$ cat src/rtl/sparc_mul_arb_pkg.sv
// sparc_mul_arb_pkg: shared latency default, tracker entry layout and grant encoding
package sparc_mul_arb_pkg;

    localparam int MUL_LAT_DEF = 5;

    typedef struct packed {
        logic vld;
        logic spu;
        logic acc;
    } trk_ent_t;

    typedef enum logic {
        GNT_EXU = 1'b0,
        GNT_SPU = 1'b1
    } gnt_e;

endpackage

$ cat src/rtl/sparc_mul_arb_if.sv
// sparc_mul_arb_if: requester-side requests and arbiter/datapath control outputs
interface sparc_mul_arb_if;

    logic ecl_mul_req_vld;
    logic spu_mul_req_vld;
    logic spu_mul_acc;
    logic spu_mul_x2;
    logic spu_mul_areg_shf;
    logic spu_mul_areg_rst;
    logic valid;
    logic spick;
    logic x2;
    logic acc_actc3;
    logic acc_reg_enb;
    logic acc_reg_rst;
    logic acc_reg_shf;
    logic mul_ecl_ack;
    logic mul_spu_ack;
    logic mul_exu_data_vld;
    logic mul_spu_data_vld;

    modport master (
        output ecl_mul_req_vld, spu_mul_req_vld, spu_mul_acc, spu_mul_x2,
               spu_mul_areg_shf, spu_mul_areg_rst,
        input  valid, spick, x2, acc_actc3, acc_reg_enb, acc_reg_rst, acc_reg_shf,
               mul_ecl_ack, mul_spu_ack, mul_exu_data_vld, mul_spu_data_vld
    );

    modport slave (
        input  ecl_mul_req_vld, spu_mul_req_vld, spu_mul_acc, spu_mul_x2,
               spu_mul_areg_shf, spu_mul_areg_rst,
        output valid, spick, x2, acc_actc3, acc_reg_enb, acc_reg_rst, acc_reg_shf,
               mul_ecl_ack, mul_spu_ack, mul_exu_data_vld, mul_spu_data_vld
    );

endinterface

$ cat src/rtl/sparc_mul_trk.sv
// sparc_mul_trk: MUL_LAT-deep shift register following each issued op to its result cycle
module sparc_mul_trk
    import sparc_mul_arb_pkg::*;
#(
    parameter int MUL_LAT = MUL_LAT_DEF
) (
    input  logic     rclk,
    input  logic     rst_l,
    input  logic     issue,
    input  logic     spu,
    input  logic     acc,
    output trk_ent_t out_ent,
    output logic     exu_busy,
    output logic     spu_busy,
    output logic     spu_any
);

    trk_ent_t [MUL_LAT-1:0] stg_q, stg_d;

    assign out_ent = stg_q[MUL_LAT-1];
    assign spu_any = spu_busy | (out_ent.vld & out_ent.spu);

    // shift in the issued op; busy covers all stages but the last, so a requester frees up in its result cycle
    always_comb begin
        stg_d[0] = '{vld: issue, spu: issue & spu, acc: issue & spu & acc};
        for (int k = 1; k < MUL_LAT; k++) stg_d[k] = stg_q[k-1];
        exu_busy = 1'b0;
        spu_busy = 1'b0;
        for (int k = 0; k < MUL_LAT - 1; k++) begin
            exu_busy = exu_busy | (stg_q[k].vld & ~stg_q[k].spu);
            spu_busy = spu_busy | (stg_q[k].vld & stg_q[k].spu);
        end
    end

    // tracker state, discarded on reset
    always_ff @(posedge rclk or negedge rst_l) begin
        if (!rst_l) stg_q <= '0;
        else        stg_q <= stg_d;
    end

endmodule

$ cat src/rtl/sparc_mul_arb.sv
// sparc_mul_arb: EXU/SPU multiplier arbiter with result tracking and ACCUM register control
module sparc_mul_arb
    import sparc_mul_arb_pkg::*;
#(
    parameter int MUL_LAT = MUL_LAT_DEF
) (
    input  logic rclk,
    input  logic rst_l,
    sparc_mul_arb_if.slave bus
);

    trk_ent_t out_ent;
    logic     exu_busy, spu_busy, spu_any;
    gnt_e     last_q, last_d;
    logic     pend_q, pend_d, dly_q, dly_d;
    logic     ack_e, ack_s, spu_done, areg_rst, shf;

    sparc_mul_trk #(.MUL_LAT(MUL_LAT)) u_trk (
        .rclk     (rclk),
        .rst_l    (rst_l),
        .issue    (ack_e | ack_s),
        .spu      (ack_s),
        .acc      (bus.spu_mul_acc),
        .out_ent  (out_ent),
        .exu_busy (exu_busy),
        .spu_busy (spu_busy),
        .spu_any  (spu_any)
    );

    // grant eligible requesters; on a tie the side not granted last wins
    always_comb begin
        ack_e  = rst_l & bus.ecl_mul_req_vld & ~exu_busy
               & (~(bus.spu_mul_req_vld & ~spu_busy) | (last_q == GNT_SPU));
        ack_s  = rst_l & bus.spu_mul_req_vld & ~spu_busy & ~ack_e;
        last_d = ack_e ? GNT_EXU : ack_s ? GNT_SPU : last_q;
    end

    // ACCUM shift: immediate when no SPU op is outstanding, else deferred to the cycle after its result
    always_comb begin
        spu_done = out_ent.vld & out_ent.spu;
        areg_rst = rst_l & bus.spu_mul_areg_rst;
        shf      = rst_l & ~bus.spu_mul_areg_rst
                 & ((bus.spu_mul_areg_shf & ~spu_any & ~pend_q) | dly_q);
        pend_d   = ~areg_rst & ~dly_q & (pend_q | (bus.spu_mul_areg_shf & spu_any));
        dly_d    = ~areg_rst & spu_done & (pend_q | bus.spu_mul_areg_shf);
    end

    // arbitration history and deferred-shift state
    always_ff @(posedge rclk or negedge rst_l) begin
        if (!rst_l) begin
            last_q <= GNT_SPU;
            pend_q <= 1'b0;
            dly_q  <= 1'b0;
        end else begin
            last_q <= last_d;
            pend_q <= pend_d;
            dly_q  <= dly_d;
        end
    end

    assign bus.valid            = ack_e | ack_s;
    assign bus.spick            = ack_s;
    assign bus.x2               = ack_s & bus.spu_mul_x2;
    assign bus.acc_actc3        = ack_s & bus.spu_mul_acc;
    assign bus.mul_ecl_ack      = ack_e;
    assign bus.mul_spu_ack      = ack_s;
    assign bus.mul_exu_data_vld = rst_l & out_ent.vld & ~out_ent.spu;
    assign bus.mul_spu_data_vld = rst_l & spu_done;
    assign bus.acc_reg_rst      = areg_rst;
    assign bus.acc_reg_shf      = shf;
    assign bus.acc_reg_enb      = rst_l & ((spu_done & out_ent.acc) | shf | areg_rst);

endmodule

$ cat src/flat_wrapper.sv
// flat-port wrapper written by rule: the top's interface ports become plain ports
module sparc_mul_arb_flat import sparc_mul_arb_pkg::*;
#(
    parameter int MUL_LAT = MUL_LAT_DEF
)
  (rclk, rst_l, bus_ecl_mul_req_vld, bus_spu_mul_req_vld, bus_spu_mul_acc, bus_spu_mul_x2, bus_spu_mul_areg_shf, bus_spu_mul_areg_rst, bus_valid, bus_spick, bus_x2, bus_acc_actc3, bus_acc_reg_enb, bus_acc_reg_rst, bus_acc_reg_shf, bus_mul_ecl_ack, bus_mul_spu_ack, bus_mul_exu_data_vld, bus_mul_spu_data_vld);
  sparc_mul_arb_if bus_i ();
  input  logic rclk;
  input  logic rst_l;
  input wire logic [$bits(bus_i.ecl_mul_req_vld)-1:0] bus_ecl_mul_req_vld;
  input wire logic [$bits(bus_i.spu_mul_req_vld)-1:0] bus_spu_mul_req_vld;
  input wire logic [$bits(bus_i.spu_mul_acc)-1:0] bus_spu_mul_acc;
  input wire logic [$bits(bus_i.spu_mul_x2)-1:0] bus_spu_mul_x2;
  input wire logic [$bits(bus_i.spu_mul_areg_shf)-1:0] bus_spu_mul_areg_shf;
  input wire logic [$bits(bus_i.spu_mul_areg_rst)-1:0] bus_spu_mul_areg_rst;
  output wire logic [$bits(bus_i.valid)-1:0] bus_valid;
  output wire logic [$bits(bus_i.spick)-1:0] bus_spick;
  output wire logic [$bits(bus_i.x2)-1:0] bus_x2;
  output wire logic [$bits(bus_i.acc_actc3)-1:0] bus_acc_actc3;
  output wire logic [$bits(bus_i.acc_reg_enb)-1:0] bus_acc_reg_enb;
  output wire logic [$bits(bus_i.acc_reg_rst)-1:0] bus_acc_reg_rst;
  output wire logic [$bits(bus_i.acc_reg_shf)-1:0] bus_acc_reg_shf;
  output wire logic [$bits(bus_i.mul_ecl_ack)-1:0] bus_mul_ecl_ack;
  output wire logic [$bits(bus_i.mul_spu_ack)-1:0] bus_mul_spu_ack;
  output wire logic [$bits(bus_i.mul_exu_data_vld)-1:0] bus_mul_exu_data_vld;
  output wire logic [$bits(bus_i.mul_spu_data_vld)-1:0] bus_mul_spu_data_vld;
  assign bus_i.ecl_mul_req_vld = bus_ecl_mul_req_vld;
  assign bus_i.spu_mul_req_vld = bus_spu_mul_req_vld;
  assign bus_i.spu_mul_acc = bus_spu_mul_acc;
  assign bus_i.spu_mul_x2 = bus_spu_mul_x2;
  assign bus_i.spu_mul_areg_shf = bus_spu_mul_areg_shf;
  assign bus_i.spu_mul_areg_rst = bus_spu_mul_areg_rst;
  assign bus_valid = bus_i.valid;
  assign bus_spick = bus_i.spick;
  assign bus_x2 = bus_i.x2;
  assign bus_acc_actc3 = bus_i.acc_actc3;
  assign bus_acc_reg_enb = bus_i.acc_reg_enb;
  assign bus_acc_reg_rst = bus_i.acc_reg_rst;
  assign bus_acc_reg_shf = bus_i.acc_reg_shf;
  assign bus_mul_ecl_ack = bus_i.mul_ecl_ack;
  assign bus_mul_spu_ack = bus_i.mul_spu_ack;
  assign bus_mul_exu_data_vld = bus_i.mul_exu_data_vld;
  assign bus_mul_spu_data_vld = bus_i.mul_spu_data_vld;
  sparc_mul_arb #(.MUL_LAT(MUL_LAT)) u_core (.rclk(rclk), .rst_l(rst_l), .bus(bus_i));
endmodule
$ cat config.mk
export PLATFORM = ihp-sg13g2
export DESIGN_NAME = sparc_mul_arb_flat
export DESIGN_NICKNAME = d
export VERILOG_FILES = /design/src/rtl/sparc_mul_arb_pkg.sv /design/src/rtl/sparc_mul_arb_if.sv /design/src/rtl/sparc_mul_trk.sv /design/src/rtl/sparc_mul_arb.sv /design/src/flat_wrapper.sv
export SDC_FILE = /design/constraint.sdc
export NUM_CORES = 1
export LEC_CHECK = 0
export BUFFER_PORTS_ARGS = -buffer_cell sg13g2_buf_2
export CAP_MARGIN = 20
export CELL_PAD_IN_SITES_DETAIL_PLACEMENT = 2
export CELL_PAD_IN_SITES_GLOBAL_PLACEMENT = 2
export CORE_AREA = 20 20 83 86
export DETAILED_ROUTE_END_ITERATION = 10
export DIE_AREA = 0 0 103 106
export GPL_ROUTABILITY_DRIVEN = 0
export GPL_TIMING_DRIVEN = 0
export PLACE_DENSITY_LB_ADDON = 0.15
export REMOVE_ABC_BUFFERS = 1
export SLEW_MARGIN = 10
export SYNTH_ARGS = -nofsm -noshare
export SYNTH_HDL_FRONTEND = slang
export SYNTH_HIERARCHICAL = 1
export SYNTH_SLANG_ARGS = --single-unit
$ cat constraint.sdc
create_clock -name rclk -period 1.1 [get_ports rclk]
set_input_delay 0.22 -clock rclk [delete_from_list [all_inputs] [get_ports rclk]]
set_output_delay 0.22 -clock rclk [all_outputs]
set_load 0.01 [all_outputs]
$ cat ihp-sg13g2_excerpts/config.mk
# From ihp-sg13g2/config.mk (excerpt)
# The design's config.mk overrides what is set with ?=.
export DONT_USE_CELLS += \
sg13g2_lgcp_1 \
sg13g2_sighold \
sg13g2_slgcp_1 \
sg13g2_dfrbp_2
export MIN_ROUTING_LAYER    ?= Metal2
export MAX_ROUTING_LAYER    ?= Metal5
$ cat ihp-sg13g2_excerpts/tech.lef
# From ihp-sg13g2/lef/sg13g2_tech.lef (excerpt)
LAYER Metal2
  TYPE ROUTING ;
  DIRECTION VERTICAL ;
  PITCH 0.48 ;
  WIDTH 0.20 ;
END Metal2
LAYER Metal3
  TYPE ROUTING ;
  DIRECTION HORIZONTAL ;
  PITCH 0.42 ;
  WIDTH 0.20 ;
END Metal3
LAYER Metal4
  TYPE ROUTING ;
  DIRECTION VERTICAL ;
  PITCH 0.48 ;
  WIDTH 0.20 ;
END Metal4
LAYER Metal5
  TYPE ROUTING ;
  DIRECTION HORIZONTAL ;
  PITCH 0.42 ;
  WIDTH 0.20 ;
END Metal5
# From ihp-sg13g2/lef/sg13g2_stdcell.lef (excerpt)
SITE CoreSite
  CLASS CORE ;
  SIZE 0.48 BY 3.78 ;
END CoreSite
$ cat ihp-sg13g2_excerpts/setRC.tcl
# From ihp-sg13g2/setRC.tcl (excerpt)
# kohm/um and pF/um, for estimates until the routed wires are extracted.
set_layer_rc -layer Metal2 -resistance 2.53519E-03 -capacitance 1.69121E-04
set_layer_rc -layer Metal3 -resistance 1.54329E-03 -capacitance 1.82832E-04
set_layer_rc -layer Metal4 -resistance 6.31424E-04 -capacitance 1.66454E-04
set_layer_rc -layer Metal5 -resistance 6.84051E-04 -capacitance 8.57431E-05
set_wire_rc -signal -resistance 2.07259E-03 -capacitance 1.73072E-04
set_wire_rc -clock -resistance 2.48603E-03 -capacitance 1.44812E-04
$ cat ihp-sg13g2_excerpts/cells.lib
/* Parts of the Liberty data used for synthesis and timing (excerpt, values as in the source). It
   holds, for a selection of cell families, the type with the most instances after synthesis of the
   first run. Some cells of the worst setup path after layout of the first run are included. Delay
   tables are given for some arcs of that path, cut to the rows and columns near its slews and
   loads. Where several tables fit an arc's edges, the slowest sets its delay; tables that set no
   delay on this path are left out. Further tables are examples, with their first few index points
   only. Everything else is left out. */
/* ihp-sg13g2/lib/sg13g2_stdcell_typ_1p20V_25C.lib */
library (sg13g2_stdcell_typ_1p20V_25C) {
  delay_model : table_lookup;
  capacitive_load_unit (1,pf);
  leakage_power_unit : "1pW";
  time_unit : "1ns";
  voltage_unit : "1V";
  nom_temperature : 25;
  nom_voltage : 1.2;
  operating_conditions (sg13g2_stdcell_typ_1p20V_25C) {
    process : 1;
    temperature : 25;
    voltage : 1.2;
  }
  power_lut_template (POWER_7x7ds1) {
    variable_1 : input_transition_time;
    variable_2 : total_output_net_capacitance;
  }
  lu_table_template (TIMING_DELAY_7x7ds1) {
    variable_1 : input_net_transition;
    variable_2 : total_output_net_capacitance;
  }
  power_lut_template (passive_POWER_7x1ds1) {
    variable_1 : input_transition_time;
  }
  cell (sg13g2_a21oi_2) {
    area : 14.5152;
    pin (Y) {
      direction : "output";
      function : "!((A1*A2)+B1)";
      max_capacitance : 0.6;
      timing () {
        related_pin : "B1";
        timing_sense : negative_unate;
        timing_type : combinational;
        when : "(A1 * !A2)";
        cell_rise (TIMING_DELAY_7x7ds1) {
          index_1 ("0.0186, 0.0966, 0.174");
          index_2 ("0.001, 0.0468, 0.078");
          values ( \
            "0.0401992, 0.177198, 0.267732", \
            "0.0660543, 0.212434, 0.303201", \
            "0.0811689, 0.246335, 0.338157" \
          );
        }
      }
    }
    pin (A1) {
      direction : "input";
      capacitance : 0.00581304;
      rise_capacitance : 0.00575811;
      fall_capacitance : 0.00586796;
    }
    pin (A2) {
      direction : "input";
      capacitance : 0.00608028;
      rise_capacitance : 0.00617136;
      fall_capacitance : 0.0059892;
    }
    pin (B1) {
      direction : "input";
      capacitance : 0.00564011;
      rise_capacitance : 0.00578165;
      fall_capacitance : 0.00549856;
    }
  }
  cell (sg13g2_a22oi_1) {
    area : 10.8486;
    cell_leakage_power : 138.865;
    pin (Y) {
      direction : "output";
      function : "!((A1*A2)+(B1*B2))";
      max_capacitance : 0.3;
      timing () {
        related_pin : "B1";
        timing_sense : negative_unate;
        timing_type : combinational;
        when : "(A1 * !A2)";
        cell_rise (TIMING_DELAY_7x7ds1) {
          index_1 ("0.0186, 0.0966");
          index_2 ("0.001, 0.0234");
          values ( \
            "0.0570122, 0.189285", \
            "0.0875936, 0.225227" \
          );
        }
      }
    }
    pin (A1) {
      direction : "input";
      capacitance : 0.00310361;
      rise_capacitance : 0.00308057;
      fall_capacitance : 0.00312665;
    }
    pin (A2) {
      direction : "input";
      capacitance : 0.00309569;
      rise_capacitance : 0.00314706;
      fall_capacitance : 0.00304433;
    }
    pin (B1) {
      direction : "input";
      capacitance : 0.00303787;
      rise_capacitance : 0.00317505;
      fall_capacitance : 0.0029007;
    }
    pin (B2) {
      direction : "input";
      capacitance : 0.00301539;
      rise_capacitance : 0.00307879;
      fall_capacitance : 0.002952;
    }
  }
  cell (sg13g2_and2_1) {
    area : 9.072;
    cell_leakage_power : 137.61;
    pin (X) {
      direction : "output";
      function : "(A*B)";
      max_capacitance : 0.3;
      timing () {
        related_pin : "B";
        timing_sense : positive_unate;
        timing_type : combinational;
        cell_rise (TIMING_DELAY_7x7ds1) {
          index_1 ("0.0966, 0.174");
          index_2 ("0.001, 0.0234");
          values ( \
            "0.101782, 0.171414", \
            "0.12286, 0.19369" \
          );
        }
      }
    }
    pin (A) {
      direction : "input";
      capacitance : 0.00254256;
      rise_capacitance : 0.00254437;
      fall_capacitance : 0.00254074;
    }
    pin (B) {
      direction : "input";
      capacitance : 0.00253612;
      rise_capacitance : 0.0025895;
      fall_capacitance : 0.00248274;
    }
  }
  cell (sg13g2_buf_2) {
    area : 9.072;
    pin (X) {
      direction : "output";
      function : "A";
      max_capacitance : 0.6;
      timing () {
        related_pin : "A";
        timing_sense : positive_unate;
        timing_type : combinational;
        cell_rise (TIMING_DELAY_7x7ds1) {
          index_1 ("0.0186, 0.0966");
          index_2 ("0.001, 0.0468");
          values ( \
            "0.0560683, 0.126202", \
            "0.0935084, 0.164723" \
          );
        }
      }
    }
    pin (A) {
      direction : "input";
      capacitance : 0.00261926;
      rise_capacitance : 0.002663;
      fall_capacitance : 0.00257552;
    }
  }
  cell (sg13g2_dfrbpq_1) {
    area : 48.9888;
    cell_leakage_power : 510.516;
    pin (Q) {
      direction : "output";
      function : "IQ";
      max_capacitance : 0.3;
      timing () {
        related_pin : "CLK";
        timing_sense : non_unate;
        timing_type : rising_edge;
        cell_fall (TIMING_DELAY_7x7ds1) {
          index_1 ("0.0186, 0.0966");
          index_2 ("0.001, 0.0234, 0.039");
          values ( \
            "0.154285, 0.209118, 0.243731", \
            "0.191894, 0.246853, 0.281603" \
          );
        }
      }
    }
    pin (CLK) {
      direction : "input";
      capacitance : 0.00276968;
      rise_capacitance : 0.00296935;
      fall_capacitance : 0.00253673;
      internal_power () {
        rise_power (passive_POWER_7x1ds1) {
          index_1 ("0.0186, 0.0966, 0.174");
          values ( \
            "0.0110468, 0.0106605, 0.0106869" \
          );
        }
      }
    }
    pin (D) {
      direction : "input";
      capacitance : 0.00141962;
      rise_capacitance : 0.00140953;
      fall_capacitance : 0.00142972;
    }
    pin (RESET_B) {
      direction : "input";
      capacitance : 0.00508666;
      rise_capacitance : 0.00509659;
      fall_capacitance : 0.00507838;
    }
    ff (IQ,IQN) {
      clear : "RESET_B'";
      clocked_on : "CLK";
      next_state : "D";
    }
  }
  cell (sg13g2_nand2_1) {
    area : 7.2576;
    cell_leakage_power : 81.2456;
    pin (Y) {
      direction : "output";
      function : "!(A*B)";
      max_capacitance : 0.3;
      internal_power () {
        related_pin : "B";
        rise_power (POWER_7x7ds1) {
          index_1 ("0.0186, 0.0966");
          index_2 ("0.001, 0.0234");
          values ( \
            "0.00191815, 0.00206323", \
            "0.00176814, 0.00192937" \
          );
        }
      }
    }
    pin (A) {
      direction : "input";
      capacitance : 0.00288593;
      rise_capacitance : 0.00292764;
      fall_capacitance : 0.00284422;
    }
    pin (B) {
      direction : "input";
      capacitance : 0.00297812;
      rise_capacitance : 0.00309603;
      fall_capacitance : 0.0028602;
    }
  }
  cell (sg13g2_nand2_2) {
    area : 10.8864;
    pin (Y) {
      direction : "output";
      function : "!(A*B)";
      max_capacitance : 0.6;
      timing () {
        related_pin : "B";
        timing_sense : negative_unate;
        timing_type : combinational;
        cell_fall (TIMING_DELAY_7x7ds1) {
          index_1 ("0.0966, 0.174, 0.3294");
          index_2 ("0.001, 0.0468, 0.078");
          values ( \
            "0.0573555, 0.170153, 0.237361", \
            "0.0707263, 0.201703, 0.271956", \
            "0.0874377, 0.253501, 0.332187" \
          );
        }
      }
    }
    pin (A) {
      direction : "input";
      capacitance : 0.00559162;
      rise_capacitance : 0.00568422;
      fall_capacitance : 0.00549903;
    }
    pin (B) {
      direction : "input";
      capacitance : 0.00571313;
      rise_capacitance : 0.00595231;
      fall_capacitance : 0.00547395;
    }
  }
  cell (sg13g2_nand3b_1) {
    area : 12.7008;
    pin (Y) {
      direction : "output";
      function : "!(!A_N*B*C)";
      max_capacitance : 0.3;
      timing () {
        related_pin : "A_N";
        timing_sense : positive_unate;
        timing_type : combinational;
        cell_fall (TIMING_DELAY_7x7ds1) {
          index_1 ("0.0186, 0.0966, 0.174");
          index_2 ("0.001, 0.0234");
          values ( \
            "0.0761481, 0.214057", \
            "0.107709, 0.245637", \
            "0.127132, 0.265134" \
          );
        }
      }
    }
    pin (A_N) {
      direction : "input";
      capacitance : 0.00222256;
      rise_capacitance : 0.00225252;
      fall_capacitance : 0.00219259;
    }
    pin (B) {
      direction : "input";
      capacitance : 0.00297309;
      rise_capacitance : 0.00307879;
      fall_capacitance : 0.00286738;
    }
    pin (C) {
      direction : "input";
      capacitance : 0.00298984;
      rise_capacitance : 0.00311115;
      fall_capacitance : 0.00286853;
    }
  }
  cell (sg13g2_nor2b_1) {
    area : 9.072;
    cell_leakage_power : 130.258;
    pin (Y) {
      direction : "output";
      function : "!(A+!B_N)";
      max_capacitance : 0.3;
    }
    pin (A) {
      direction : "input";
      capacitance : 0.00292348;
      rise_capacitance : 0.00299738;
      fall_capacitance : 0.00284958;
    }
    pin (B_N) {
      direction : "input";
      capacitance : 0.00226593;
      rise_capacitance : 0.00229613;
      fall_capacitance : 0.00223574;
    }
  }
}
; ---- The excerpt's cells in the synthesized netlist of the first run
[synth_cells_by_type]
columns = cell, count, total_area_um2
row1 = dfrbpq_1, 18, 881.8
row2 = nand2_1, 7, 50.8
row3 = and2_1, 5, 45.4
row4 = a22oi_1, 3, 32.5
row5 = nor2b_1, 3, 27.2
row6 = nand3b_1, 2, 25.4
row7 = a21oi_2, 1, 14.5
row8 = other types (11), 20, 176.0
row9 = all cells, 59, 1253.6

; ---- Worst setup path after layout of the first run, arc by arc
; With extracted wires. A load is pins plus wire; the timer also models wire resistance, so a delay can differ from the table's value at that load.
[layout_launch]
path_kind = register -> output
launch_clk_at_ns = 0.1834
[layout_arcs]
columns = cell, pins, edge_in_out, wire_delay_in_ns, input_transition_ns, fanout, load_pF, cell_delay_ns, t_out_ns
row1 = dfrbpq_1, CLK to Q, rise to fall, 0.0000, 0.0549, 3, 0.0104, 0.1949, 0.3783
row2 = a22oi_1, B1 to Y, fall to rise, 0.0000, 0.0406, 2, 0.0115, 0.1281, 0.5064
row3 = nand2_2, B to Y, rise to fall, 0.0001, 0.1315, 2, 0.0079, 0.0816, 0.5881
row4 = nand3b_1, A_N to Y, fall to fall, 0.0001, 0.0525, 2, 0.0106, 0.1489, 0.7371
row5 = a21oi_2, B1 to Y, fall to rise, 0.0001, 0.1129, 5, 0.0208, 0.1342, 0.8714
row6 = and2_1, B to X, rise to rise, 0.0004, 0.1182, 1, 0.0055, 0.1217, 0.9936
row7 = buf_2, A to X, rise to rise, 0.0000, 0.0370, 1, 0.0152, 0.0865, 1.0802
[layout_path_end]
arrival_ns = 1.0804
required_ns = 0.8800
slack_ns = -0.2004

==> summary.md, run 1 <==
| Metric | Value |
|---|---|
| Status | complete, but fails checks |
| Failing checks | negative setup slack |
| TNS Setup | -1.34 ns |
| 1st-pass router iterations | 4 |
| Clk sinks | 18 |
| Storage cell area | 887 sq um |
| Final worst path period need | 1.30 ns |
| WL/cell | 24.5 microns |
| Synth cell types | 18 |
| Type of origin of the critical path | flop |
| First-pass GRT wire length | 3870 microns |
| Clock share of power | 0.184 |
| Core footprint | 3770 sq um |
| Yosys top cell area share | 0.703 |
| Combinational Power Share | 0.082 |
| CP Max Fanout | 5 |
| RR Startpoint | u_core/u_trk/stg_d[7]$_DFF_PN0_ |
| Most frequent cell after synthesis | dfrbpq_1 |
| Vias in the first global route | 610 |
| Worst slew pin tran | 0.136 ns |
| Avg Cell Area, Syn | 21.3 sq um |
| Switch Pwr | 212 uW |
| GR Overflow Total | 0 |
| Number of synthesized register bits | 18 |
| Initial Util | 0.332 |
| Synth-to-layout area growth | 27.8% |
| Slew Viols, Final | 0 |
| Area of the multi-input gates | 361 sq um |
| Max Freq | 0.769 GHz |
| Critical path arrival | 1.08 ns |
| Synth area leader | dfrbpq_1 |
| TritonCTS clock tree | done |
| Synthesized area | 1250 sq um |
| Clk Latency, worst-skew pair | 0.19 ns |
| Max-cap viol count | 0 |
| Post-route setup slack | -0.200 ns |
| Crit path kind | reg2out |
| Pre-CTS WS | -0.226 ns |
| Worst-path clk slew | 0.06 ns |
| WHS | 0.185 ns |
| DRC | 0 |
| RSZ-0062 raised after global routing | true |
| Number of CTS-inserted buffers | 5 |
| Largest net degree at the start of global routing | 9 |
| Crit end category | output pin |
| Seq/Total Area, Yosys | 0.703 |
| Core Util, Final | 0.425 |
| Hold_sp | bus_spu_mul_acc |
| Synth top area cells | dfrbpq_1, nand2_1, and2_1 |
| Slew HR | 0.946 |
| Num rows | 16 |
| Setup Skew | 0.00848 ns |
| Worst setup path startpoint | u_core/u_trk/stg_d[5]$_DFF_PN0_ |
| Warning count from the yosys run | 5 |
| Initial antenna violation count | 0 |
| Reg2reg setup slack | -0.01 ns |
| Max VDD drop | 5.59 mV |
| Setup crit end | bus_x2 |
| Ant. Diodes | 0 |
| Post-Syn Instances | 59 |
| IO Count | 19 |
| Pleak | 0.140 uW |
| Sw frac | 0.165 |
| RR Endpoint | u_core/u_trk/stg_d[3]$_DFF_PN0_ |
| Non-Filler Instances | 99 |
| Number of fill cells | 255 |
| Final setup viols | 9 |
| Sequential share of power | 0.734 |
| Clk root buf | buf_2 |
| Die H | 106 microns |
| 1st-iter DRT viols | 21 |
| WP data required | 0.88 ns |
| PortBufs | 18 |
| Vias/cell | 5.21 |
| WL final | 2420 microns |
| Power per cell area | 802 nW/um^2 |
| HP Class | in2reg |
| Die ar. | 10,900 sq um |
| Worst r2r path cells | 10 |
| Share of post-route cells with drive strength above 1 | 0.343 |
| Global Route Usage Sum | 0.0346 |
| H-tree depth | 2 |
| Vias | 516 |
| Max-fanout violation count | 0 |
| Top post-synthesis cells by count | dfrbpq_1, nand2_1, and2_1 |
| NumNets Final | 107 |
| Chip Width | 103 microns |
| CTS Hold Bufs | 0 |
| Internal power | 1070 uW |
| Final HPWL DP | 1880 microns |
| Final period utilization | 1.18 |
| Post-synth top flop | dfrbpq_1 |
| Clk buf depth | 2 |
| Fin. Hold Viols | 0 |
| Tap cells | 0 |
| Routed Antenna Nets | 0 |
| Post-Place Cells | 81 |
worst max-delay path, cell delays in order, from the launching register on:
cell and delay, ns:
dfrbpq_1 0.19, a22oi_1 0.13, nand2_2 0.08, nand3b_1 0.15, a21oi_2 0.13, and2_1 0.12
buf_2 0.09
logic make-up after synthesis:
| logic type | share of synthesized area |
|---|---|
| AO/OA/AOI/OAI | 0.0665 |
| buffers and inverters | 0.0145 |
| flip-flops | 0.703 |
| AND/OR/NAND/NOR | 0.216 |
flip-flops by register name, summed over array words and instances, names as in the netlist:
name	cells
u_core/u_trk/stg_d	12
u_core/u_trk/out_ent	3
u_core/dly_q	1
u_core/last_q	1
u_core/pend_q	1
worst min-delay path by stage:
stage / endpoint / slack (ns) / depth (start not counted)
2_1_floorplan: u_core/u_trk/out_ent[0]$_DFF_PN0_ / 0.18 / 0
5_1_grt: u_core/u_trk/stg_d[3]$_DFF_PN0_ / 0.17 / 2
3_3_place_gp: u_core/u_trk/stg_d[6]$_DFF_PN0_ / 0.18 / 0
4_1_cts: u_core/u_trk/stg_d[3]$_DFF_PN0_ / 0.17 / 2
3_5_place_dp: u_core/u_trk/stg_d[6]$_DFF_PN0_ / 0.19 / 0
6_report: u_core/u_trk/stg_d[3]$_DFF_PN0_ / 0.19 / 2
through the flow:
stage / power [uW] / instance area (sq um)
finish: 1290 / 1600
detailed placement: 1050 / 1450
CTS: 1290 / 1570
global route: 1340 / 1600
global placement: 1040 / 1410
floorplan: 996 / 1250
final cells by class:
| type | instances | share of cell area |
|---|---|---|
| clock buffers | 5 | 0.0283 |
| clock inverters | 2 | 0.00679 |
| inverters | 2 | 0.00679 |
| multi-input cells | 38 | 0.225 |
| flip-flops and latches | 18 | 0.554 |
| repair buffers | 34 | 0.179 |
placed cells by master (no fill, tap or decap):
cell,synthesis,final
nor3_1,2,2
nand3b_1,2,2
dfrbpq_1,18,15
and2_1,5,5
nand2_2,0,1
o21ai_1,2,2
a22oi_1,3,3
a21oi_2,1,1
nand2_1,7,6
buf_1,1,12
nand3_1,1,1
nor2_1,3,3
nand4_1,1,1
a21oi_1,2,2
inv_1,2,4
nor2b_1,3,2
and3_1,1,1
dfrbpq_2,0,3
buf_2,0,27
nor2b_2,1,2
nand2b_1,4,4
metal layers:
metal   vias up  wire [microns]  global-route usage
Metal1      289               -                   -
Metal2      225            1240              0.0851
Metal4        0               7                   0
Metal3        2            1170              0.0573
Metal5        -               0                   0
power groups by stage:
stage | clock, uW | combinational [uW] | sequential, uW
2_1_floorplan | 0 | 44.6 | 951
3_3_place_gp | 0 | 87.8 | 955
3_5_place_dp | 0 | 95.3 | 956
4_1_cts | 245 | 104 | 941
5_1_grt | 279 | 117 | 945
6_report | 237 | 105 | 944
what timing repair did:
action / 4_1_cts / 5_1_grt
hold endpoints to repair: 0 / 0
setup buffers: 22 / 3
setup endpoints to repair: 8 / 12
resized for setup: 2 / 7
pin swaps: 7 / 9
No activity file was read; power rests on OpenSTA's default activity.
==> run 2, diff against run 1 <==
--- a/config.mk
+++ b/config.mk
@@ -5,7 +5,7 @@
 export SDC_FILE = /design/constraint.sdc
 export NUM_CORES = 1
 export LEC_CHECK = 0
-export BUFFER_PORTS_ARGS = -buffer_cell sg13g2_buf_2
+export BUFFER_PORTS_ARGS = -buffer_cell sg13g2_buf_4
 export CAP_MARGIN = 20
 export CELL_PAD_IN_SITES_DETAIL_PLACEMENT = 2
 export CELL_PAD_IN_SITES_GLOBAL_PLACEMENT = 2
==> run 2 against run 1 <==
  * The flow still finishes with violations (negative setup slack)
  * Critical path depth grew 1
  * Sequential power grew 0.4%
  * Power grew 3.1%
  * Die area is the same
  * Routed wire length grew 11%
  * Final cell count grew 6.1%
  * Non-clock buffer count grew 6
  * Count of clock-buffer cells in the layout is the same
  * Critical path type unchanged
==> summary.md, run 2 (same netlist as run 1, synthesis figures left out) <==
| Metric | Value |
|---|---|
| Crit path kind | reg2out |
| GR Overflow Total | 0 |
| Core Util, Final | 0.475 |
| Type of origin of the critical path | flop |
| Hold EP | u_core/u_trk/stg_d[3]$_DFF_PN0_ |
| Number of CTS-inserted buffers | 5 |
| Die H | 106 microns |
| Largest net degree at the start of global routing | 9 |
| Post-route cell area | 1790 sq um |
| Max-cap viol count | 0 |
| WL final | 2680 microns |
| Failing checks | negative setup slack |
| Global Route Usage Sum | 0.0361 |
| HP Class | in2reg |
| Vias/cell | 5.32 |
| Share of post-route cells with drive strength above 1 | 0.362 |
| CTS Hold Bufs | 0 |
| Vias | 559 |
| Tap cells | 0 |
| Initial antenna violation count | 0 |
| WP data required | 0.88 ns |
| Vias in the first global route | 612 |
| TritonCTS clock tree | done |
| WL/cell | 25.5 microns |
| Status | complete, but fails checks |
| Ant. Diodes | 0 |
| Initial Util | 0.332 |
| First-pass GRT wire length | 4080 microns |
| RR Endpoint | u_core/last_q$_DFFE_PN1P_ |
| Final HPWL DP | 1920 microns |
| Reg2reg setup slack | -0.12 ns |
| 1st-pass router iterations | 2 |
| Post-route setup slack | -0.217 ns |
| Max VDD drop | 4.21 mV |
| Synth-to-layout area growth | 42.8% |
| Max Freq | 0.760 GHz |
| Clk buf depth | 2 |
| 1st-iter DRT viols | 32 |
| Clk root buf | buf_2 |
| RSZ-0062 raised after global routing | true |
| Num rows | 16 |
| Worst slew pin tran | 0.219 ns |
| H-tree depth | 2 |
| Worst-path clk slew | 0.06 ns |
| Die ar. | 10,900 sq um |
| Most common cell after layout, fill and taps aside | buf_1 |
| Setup Skew | 0.00841 ns |
| Hold_sp | bus_spu_mul_acc |
| Core footprint | 3770 sq um |
| DRC | 0 |
| Power per cell area | 740 nW/um^2 |
| Pleak | 0.133 uW |
| Final worst path period need | 1.32 ns |
| IO Count | 19 |
| Tot Pwr | 1330 uW |
| Chip Width | 103 microns |
| Slew Viols, Final | 0 |
| Fin. Hold Viols | 0 |
| NumNets Final | 113 |
| Worst r2r path cells | 12 |
| DP Area | 1540 sq um |
| RR Startpoint | u_core/u_trk/stg_d[14]$_DFF_PN0_ |
| Max-fanout violation count | 0 |
| Routed Antenna Nets | 0 |
| Clk Latency, worst-skew pair | 0.18 ns |
| Crit end category | output pin |
| Final setup viols | 10 |
| Hold depth | 2 |
| Slew HR | 0.912 |
| Most frequent cells in the layout | buf_1, buf_4, dfrbpq_1 |
| Pre-CTS WS | -0.152 ns |
| CP Max Fanout | 3 |
| PortBufs | 18 |
| Critical path arrival | 1.10 ns |
| Max reg flops | 12 |
| Final period utilization | 1.20 |
| Clk sinks | 18 |
==> run 2: where the power goes <==
group	internal, uW	total, uW	switching, uW
combinational	78.1	141	62.6
sequential	929	948	19.0
clock	95.8	236	140
total	1100	1330	222
==> run 2: how the worst max path moves through the flow <==
| stage | startpoint | to | slack (ns) |
|---|---|---|---|
| finish | u_core/u_trk/stg_d[14]$_DFF_PN0_ | bus_acc_reg_shf | -0.22 |
| global route | u_core/u_trk/stg_d[14]$_DFF_PN0_ | bus_acc_reg_shf | -0.33 |
| CTS | u_core/u_trk/stg_d[7]$_DFF_PN0_ | bus_spick | -0.18 |
| detailed placement | rst_l | bus_acc_actc3 | -0.15 |
| global placement | u_core/u_trk/stg_d[11]$_DFF_PN0_ | bus_x2 | -0.04 |
| floorplan | u_core/u_trk/stg_d[11]$_DFF_PN0_ | bus_acc_actc3 | 0.11 |
==> run 2: layer usage <==
metal	vias up	routed length (microns)	track usage
Metal2	252	1510	0.0947
Metal4	0	2	0
Metal1	305	-	-
Metal3	2	1170	0.0556
Metal5	-	0	0
==> run 2: through the flow <==
step / TNS (ns) / cells / hold slack, ns
CTS: -1.44 / 101 / 0.181
detailed placement: -0.810 / 81 / 0.186
finish: -1.45 / 105 / 0.187
global route: -2.62 / 105 / 0.171
floorplan: 0 / 58 / 0.184
global placement: -0.0747 / 76 / 0.184
==> run 2: worst max-delay path, stage by stage (launching register included) <==
cell and delay [ns]:
dfrbpq_2 0.20, a22oi_1 0.13, buf_1 0.11, nand3_1 0.10, nor2b_1 0.09, a22oi_1 0.10
nor2_1 0.08, buf_4 0.11
==> run 2: timing repair <==
item                       CTS  global route
gates cloned                 0             0
setup buffers               13             5
resized for setup            4            11
pin swaps                    6             9
setup endpoints to repair    8            14
==> run 2: layout make-up <==
class / instances / area [sq um]
clock inverter: 2 / 10.9
sequential: 18 / 893
timing repair buffer: 40 / 457
multi-input combinational: 38 / 374
inverter: 2 / 10.9
clock buffer: 5 / 45.4
fill: 241 / 1980
==> run 3, diff against run 2 <==
--- a/config.mk
+++ b/config.mk
@@ -14,7 +14,7 @@
 export DIE_AREA = 0 0 103 106
 export GPL_ROUTABILITY_DRIVEN = 0
 export GPL_TIMING_DRIVEN = 0
-export PLACE_DENSITY_LB_ADDON = 0.15
+export PLACE_DENSITY = 0.73
 export REMOVE_ABC_BUFFERS = 1
 export SLEW_MARGIN = 10
 export SYNTH_ARGS = -nofsm -noshare
==> run 3 against run 2 <==
  * The run still ends with negative setup slack unresolved
  * Setup slack better by 0.0065 ns
  * Routed wire length shrank 7.7%
  * Critical path depth unchanged
  * Utilization shrank 1.7 points
  * Maximum frequency up 0.49%
  * Cell area is 3.6% lower
  * Sequential share of layout area up 1.8 points
  * Non-clock buffer count is 6 lower
  * Sequential power about the same
  * Clock skew down 0.0025 ns
  * Count of clock-buffer cells in the layout stayed put
  * Final cell count shrank 5.7%
  * Critical path type unchanged
  * Critical endpoint unchanged
==> summary.md, run 3 (same netlist as run 1, synthesis figures left out) <==
| Metric | Value |
|---|---|
| Die H | 106 microns |
| IO Count | 19 |
| Number of fill cells | 244 |
| Slew HR | 0.922 |
| Clk buf depth | 2 |
| Most common cell on crit path | a22oi_1 |
| Max-cap viol count | 0 |
| TNS Setup | -1.53 ns |
| Most frequent cells in the layout | buf_4, dfrbpq_1, buf_1 |
| Crit end category | output pin |
| Metal3 wire length | 1180 microns |
| Critical path arrival | 1.09 ns |
| Clk sinks | 18 |
| WHS | 0.181 ns |
| Crit path kind | reg2out |
| Post-Place Cells | 80 |
| RSZ-0062 raised after global routing | true |
| DR top layer | Metal3 |
| H-tree depth | 2 |
| Routed Antenna Nets | 0 |
| Critical path cell sequence | a22oi_1 -> buf_1 -> nand3_1 -> nor2b_1 -> a22oi_1 -> nor2_1 -> buf_4 |
| Final period utilization | 1.19 |
| Worst slew pin tran | 0.195 ns |
| RR Endpoint | u_core/u_trk/stg_d[3]$_DFF_PN0_ |
| Setup crit end | bus_acc_reg_shf |
| Crit path max-delay cell type | dfrbpq_2 |
| Initial antenna violation count | 0 |
| 1st-pass router iterations | 3 |
| Pre-CTS WS | -0.347 ns |
| Clk root buf | buf_2 |
| Most common cell after layout, fill and taps aside | buf_4 |
| Max-fanout violation count | 0 |
| Max VDD drop | 3.34 mV |
| Worst-path clk slew | 0.05 ns |
| Vias/cell | 5.39 |
| CP max stage delay | 0.20 ns |
| Worst setup path startpoint | u_core/u_trk/stg_d[7]$_DFF_PN0_ |
| TritonCTS clock tree | done |
| DRC | 0 |
| CP Max Fanout | 2 |
| CTS Hold Bufs | 0 |
| Max reg flops | 12 |
| Type of origin of the critical path | flop |
| Final worst path period need | 1.31 ns |
| Tap cells | 0 |
| Clk Latency, worst-skew pair | 0.19 ns |
| Synth-to-layout area growth | 37.6% |
| HP Class | in2reg |
| Number of CTS-inserted buffers | 5 |
| Fin. Hold Viols | 0 |
| WL final | 2480 microns |
| WP data required | 0.88 ns |
| Die ar. | 10,900 sq um |
| Vias | 534 |
| First-pass GRT wire length | 4120 microns |
| Vias in the first global route | 634 |
| Slew Viols, Final | 0 |
| Ant. Diodes | 0 |
| Wire length on Metal2 | 1290 microns |
| NumNets Final | 107 |
| Power per cell area | 759 nW/um^2 |
| PortBufs | 18 |
| Post-route setup slack | -0.210 ns |
| Final setup viols | 9 |
| Final HPWL DP | 1880 microns |
| Largest net degree at the start of global routing | 9 |
| Core footprint | 3770 sq um |
| Initial Util | 0.332 |
| Num rows | 16 |
| Chip Width | 103 microns |
| Max Freq | 0.763 GHz |
| 1st-iter DRT viols | 7 |
| Status | complete, but fails checks |
| Setup Skew | 0.00595 ns |
| Worst r2r path cells | 10 |
| Share of post-route cells with drive strength above 1 | 0.384 |
| Pleak | 0.137 uW |
| Global Route Usage Sum | 0.0373 |
| Core Util, Final | 0.457 |
| Routed wl Metal4 | 0 microns |
| Non-Filler Instances | 99 |
| Reg2reg setup slack | -0.03 ns |
| RR Startpoint | u_core/u_trk/stg_d[7]$_DFF_PN0_ |
| Failing checks | negative setup slack |
| WL/cell | 25.0 microns |
| GR Overflow Total | 0 |
run 3: changes by cell type in the layout (fill, tap and decap cells not counted), moves of 2 or more:
cell,before,now
buf_1,20,11
buf_2,6,9
buf_4,16,18
buf_8,3,1
run 3: what timing repair did:
action / 4_1_cts / 5_1_grt
gates cloned: 0 / 0
resized for setup: 7 / 8
setup buffers: 9 / 4
endpoints found under the hold margin: 0 / 0
pin swaps: 8 / 8
setup endpoints to repair: 9 / 10
run 3: layout make-up:
class | count | area (sq um) | area share
Timing Repair Buffer | 34 | 401 | 0.232
Clock buffer | 5 | 45.4 | 0.0263
Multi-Input combinational cell | 38 | 367 | 0.212
Inverter | 2 | 10.9 | 0.00631
Sequential cell | 18 | 891 | 0.516
Clock inverter | 2 | 10.9 | 0.00631
run 3: worst min-delay path by stage:
| stage | startpoint | end | slack, ns | cells after the start |
|---|---|---|---|---|
| global placement | u_core/u_trk/stg_d[9]$_DFF_PN0_ | u_core/u_trk/stg_d[12]$_DFF_PN0_ | 0.19 | 0 |
| floorplan | u_core/u_trk/stg_d[12]$_DFF_PN0_ | u_core/u_trk/out_ent[0]$_DFF_PN0_ | 0.18 | 0 |
| finish | bus_spu_mul_acc | u_core/u_trk/stg_d[3]$_DFF_PN0_ | 0.18 | 2 |
| global route | bus_spu_mul_acc | u_core/u_trk/stg_d[3]$_DFF_PN0_ | 0.16 | 2 |
| detailed placement | u_core/u_trk/stg_d[3]$_DFF_PN0_ | u_core/u_trk/stg_d[6]$_DFF_PN0_ | 0.19 | 0 |
| CTS | bus_spu_mul_acc | u_core/u_trk/stg_d[3]$_DFF_PN0_ | 0.18 | 2 |
run 3: layer usage:
layer,global-route usage,vias to the layer above
Metal5,0,-
Metal4,0,0
Metal3,0.0602,0
Metal2,0.0938,245
Metal1,-,289
run 3: where the power goes:
part           switching, uW  internal [uW]
Sequential              16.6            929
Clock                    140           95.5
Combinational           58.8           69.3
Total                    215           1090
run 3: critical path, delay by kind of cell (launching register included):
family          cells  cell delay [ns]
flops               1             0.20
simple gates        3             0.25
compound gates      2             0.22
buf+inv             2             0.22
run 3: per-stage QoR:
step	instance area (sq um)	power [uW]
6_report	1730	1310
3_5_place_dp	1540	1070
3_3_place_gp	1510	1060
5_1_grt	1730	1360
4_1_cts	1680	1310
2_1_floorplan	1250	996
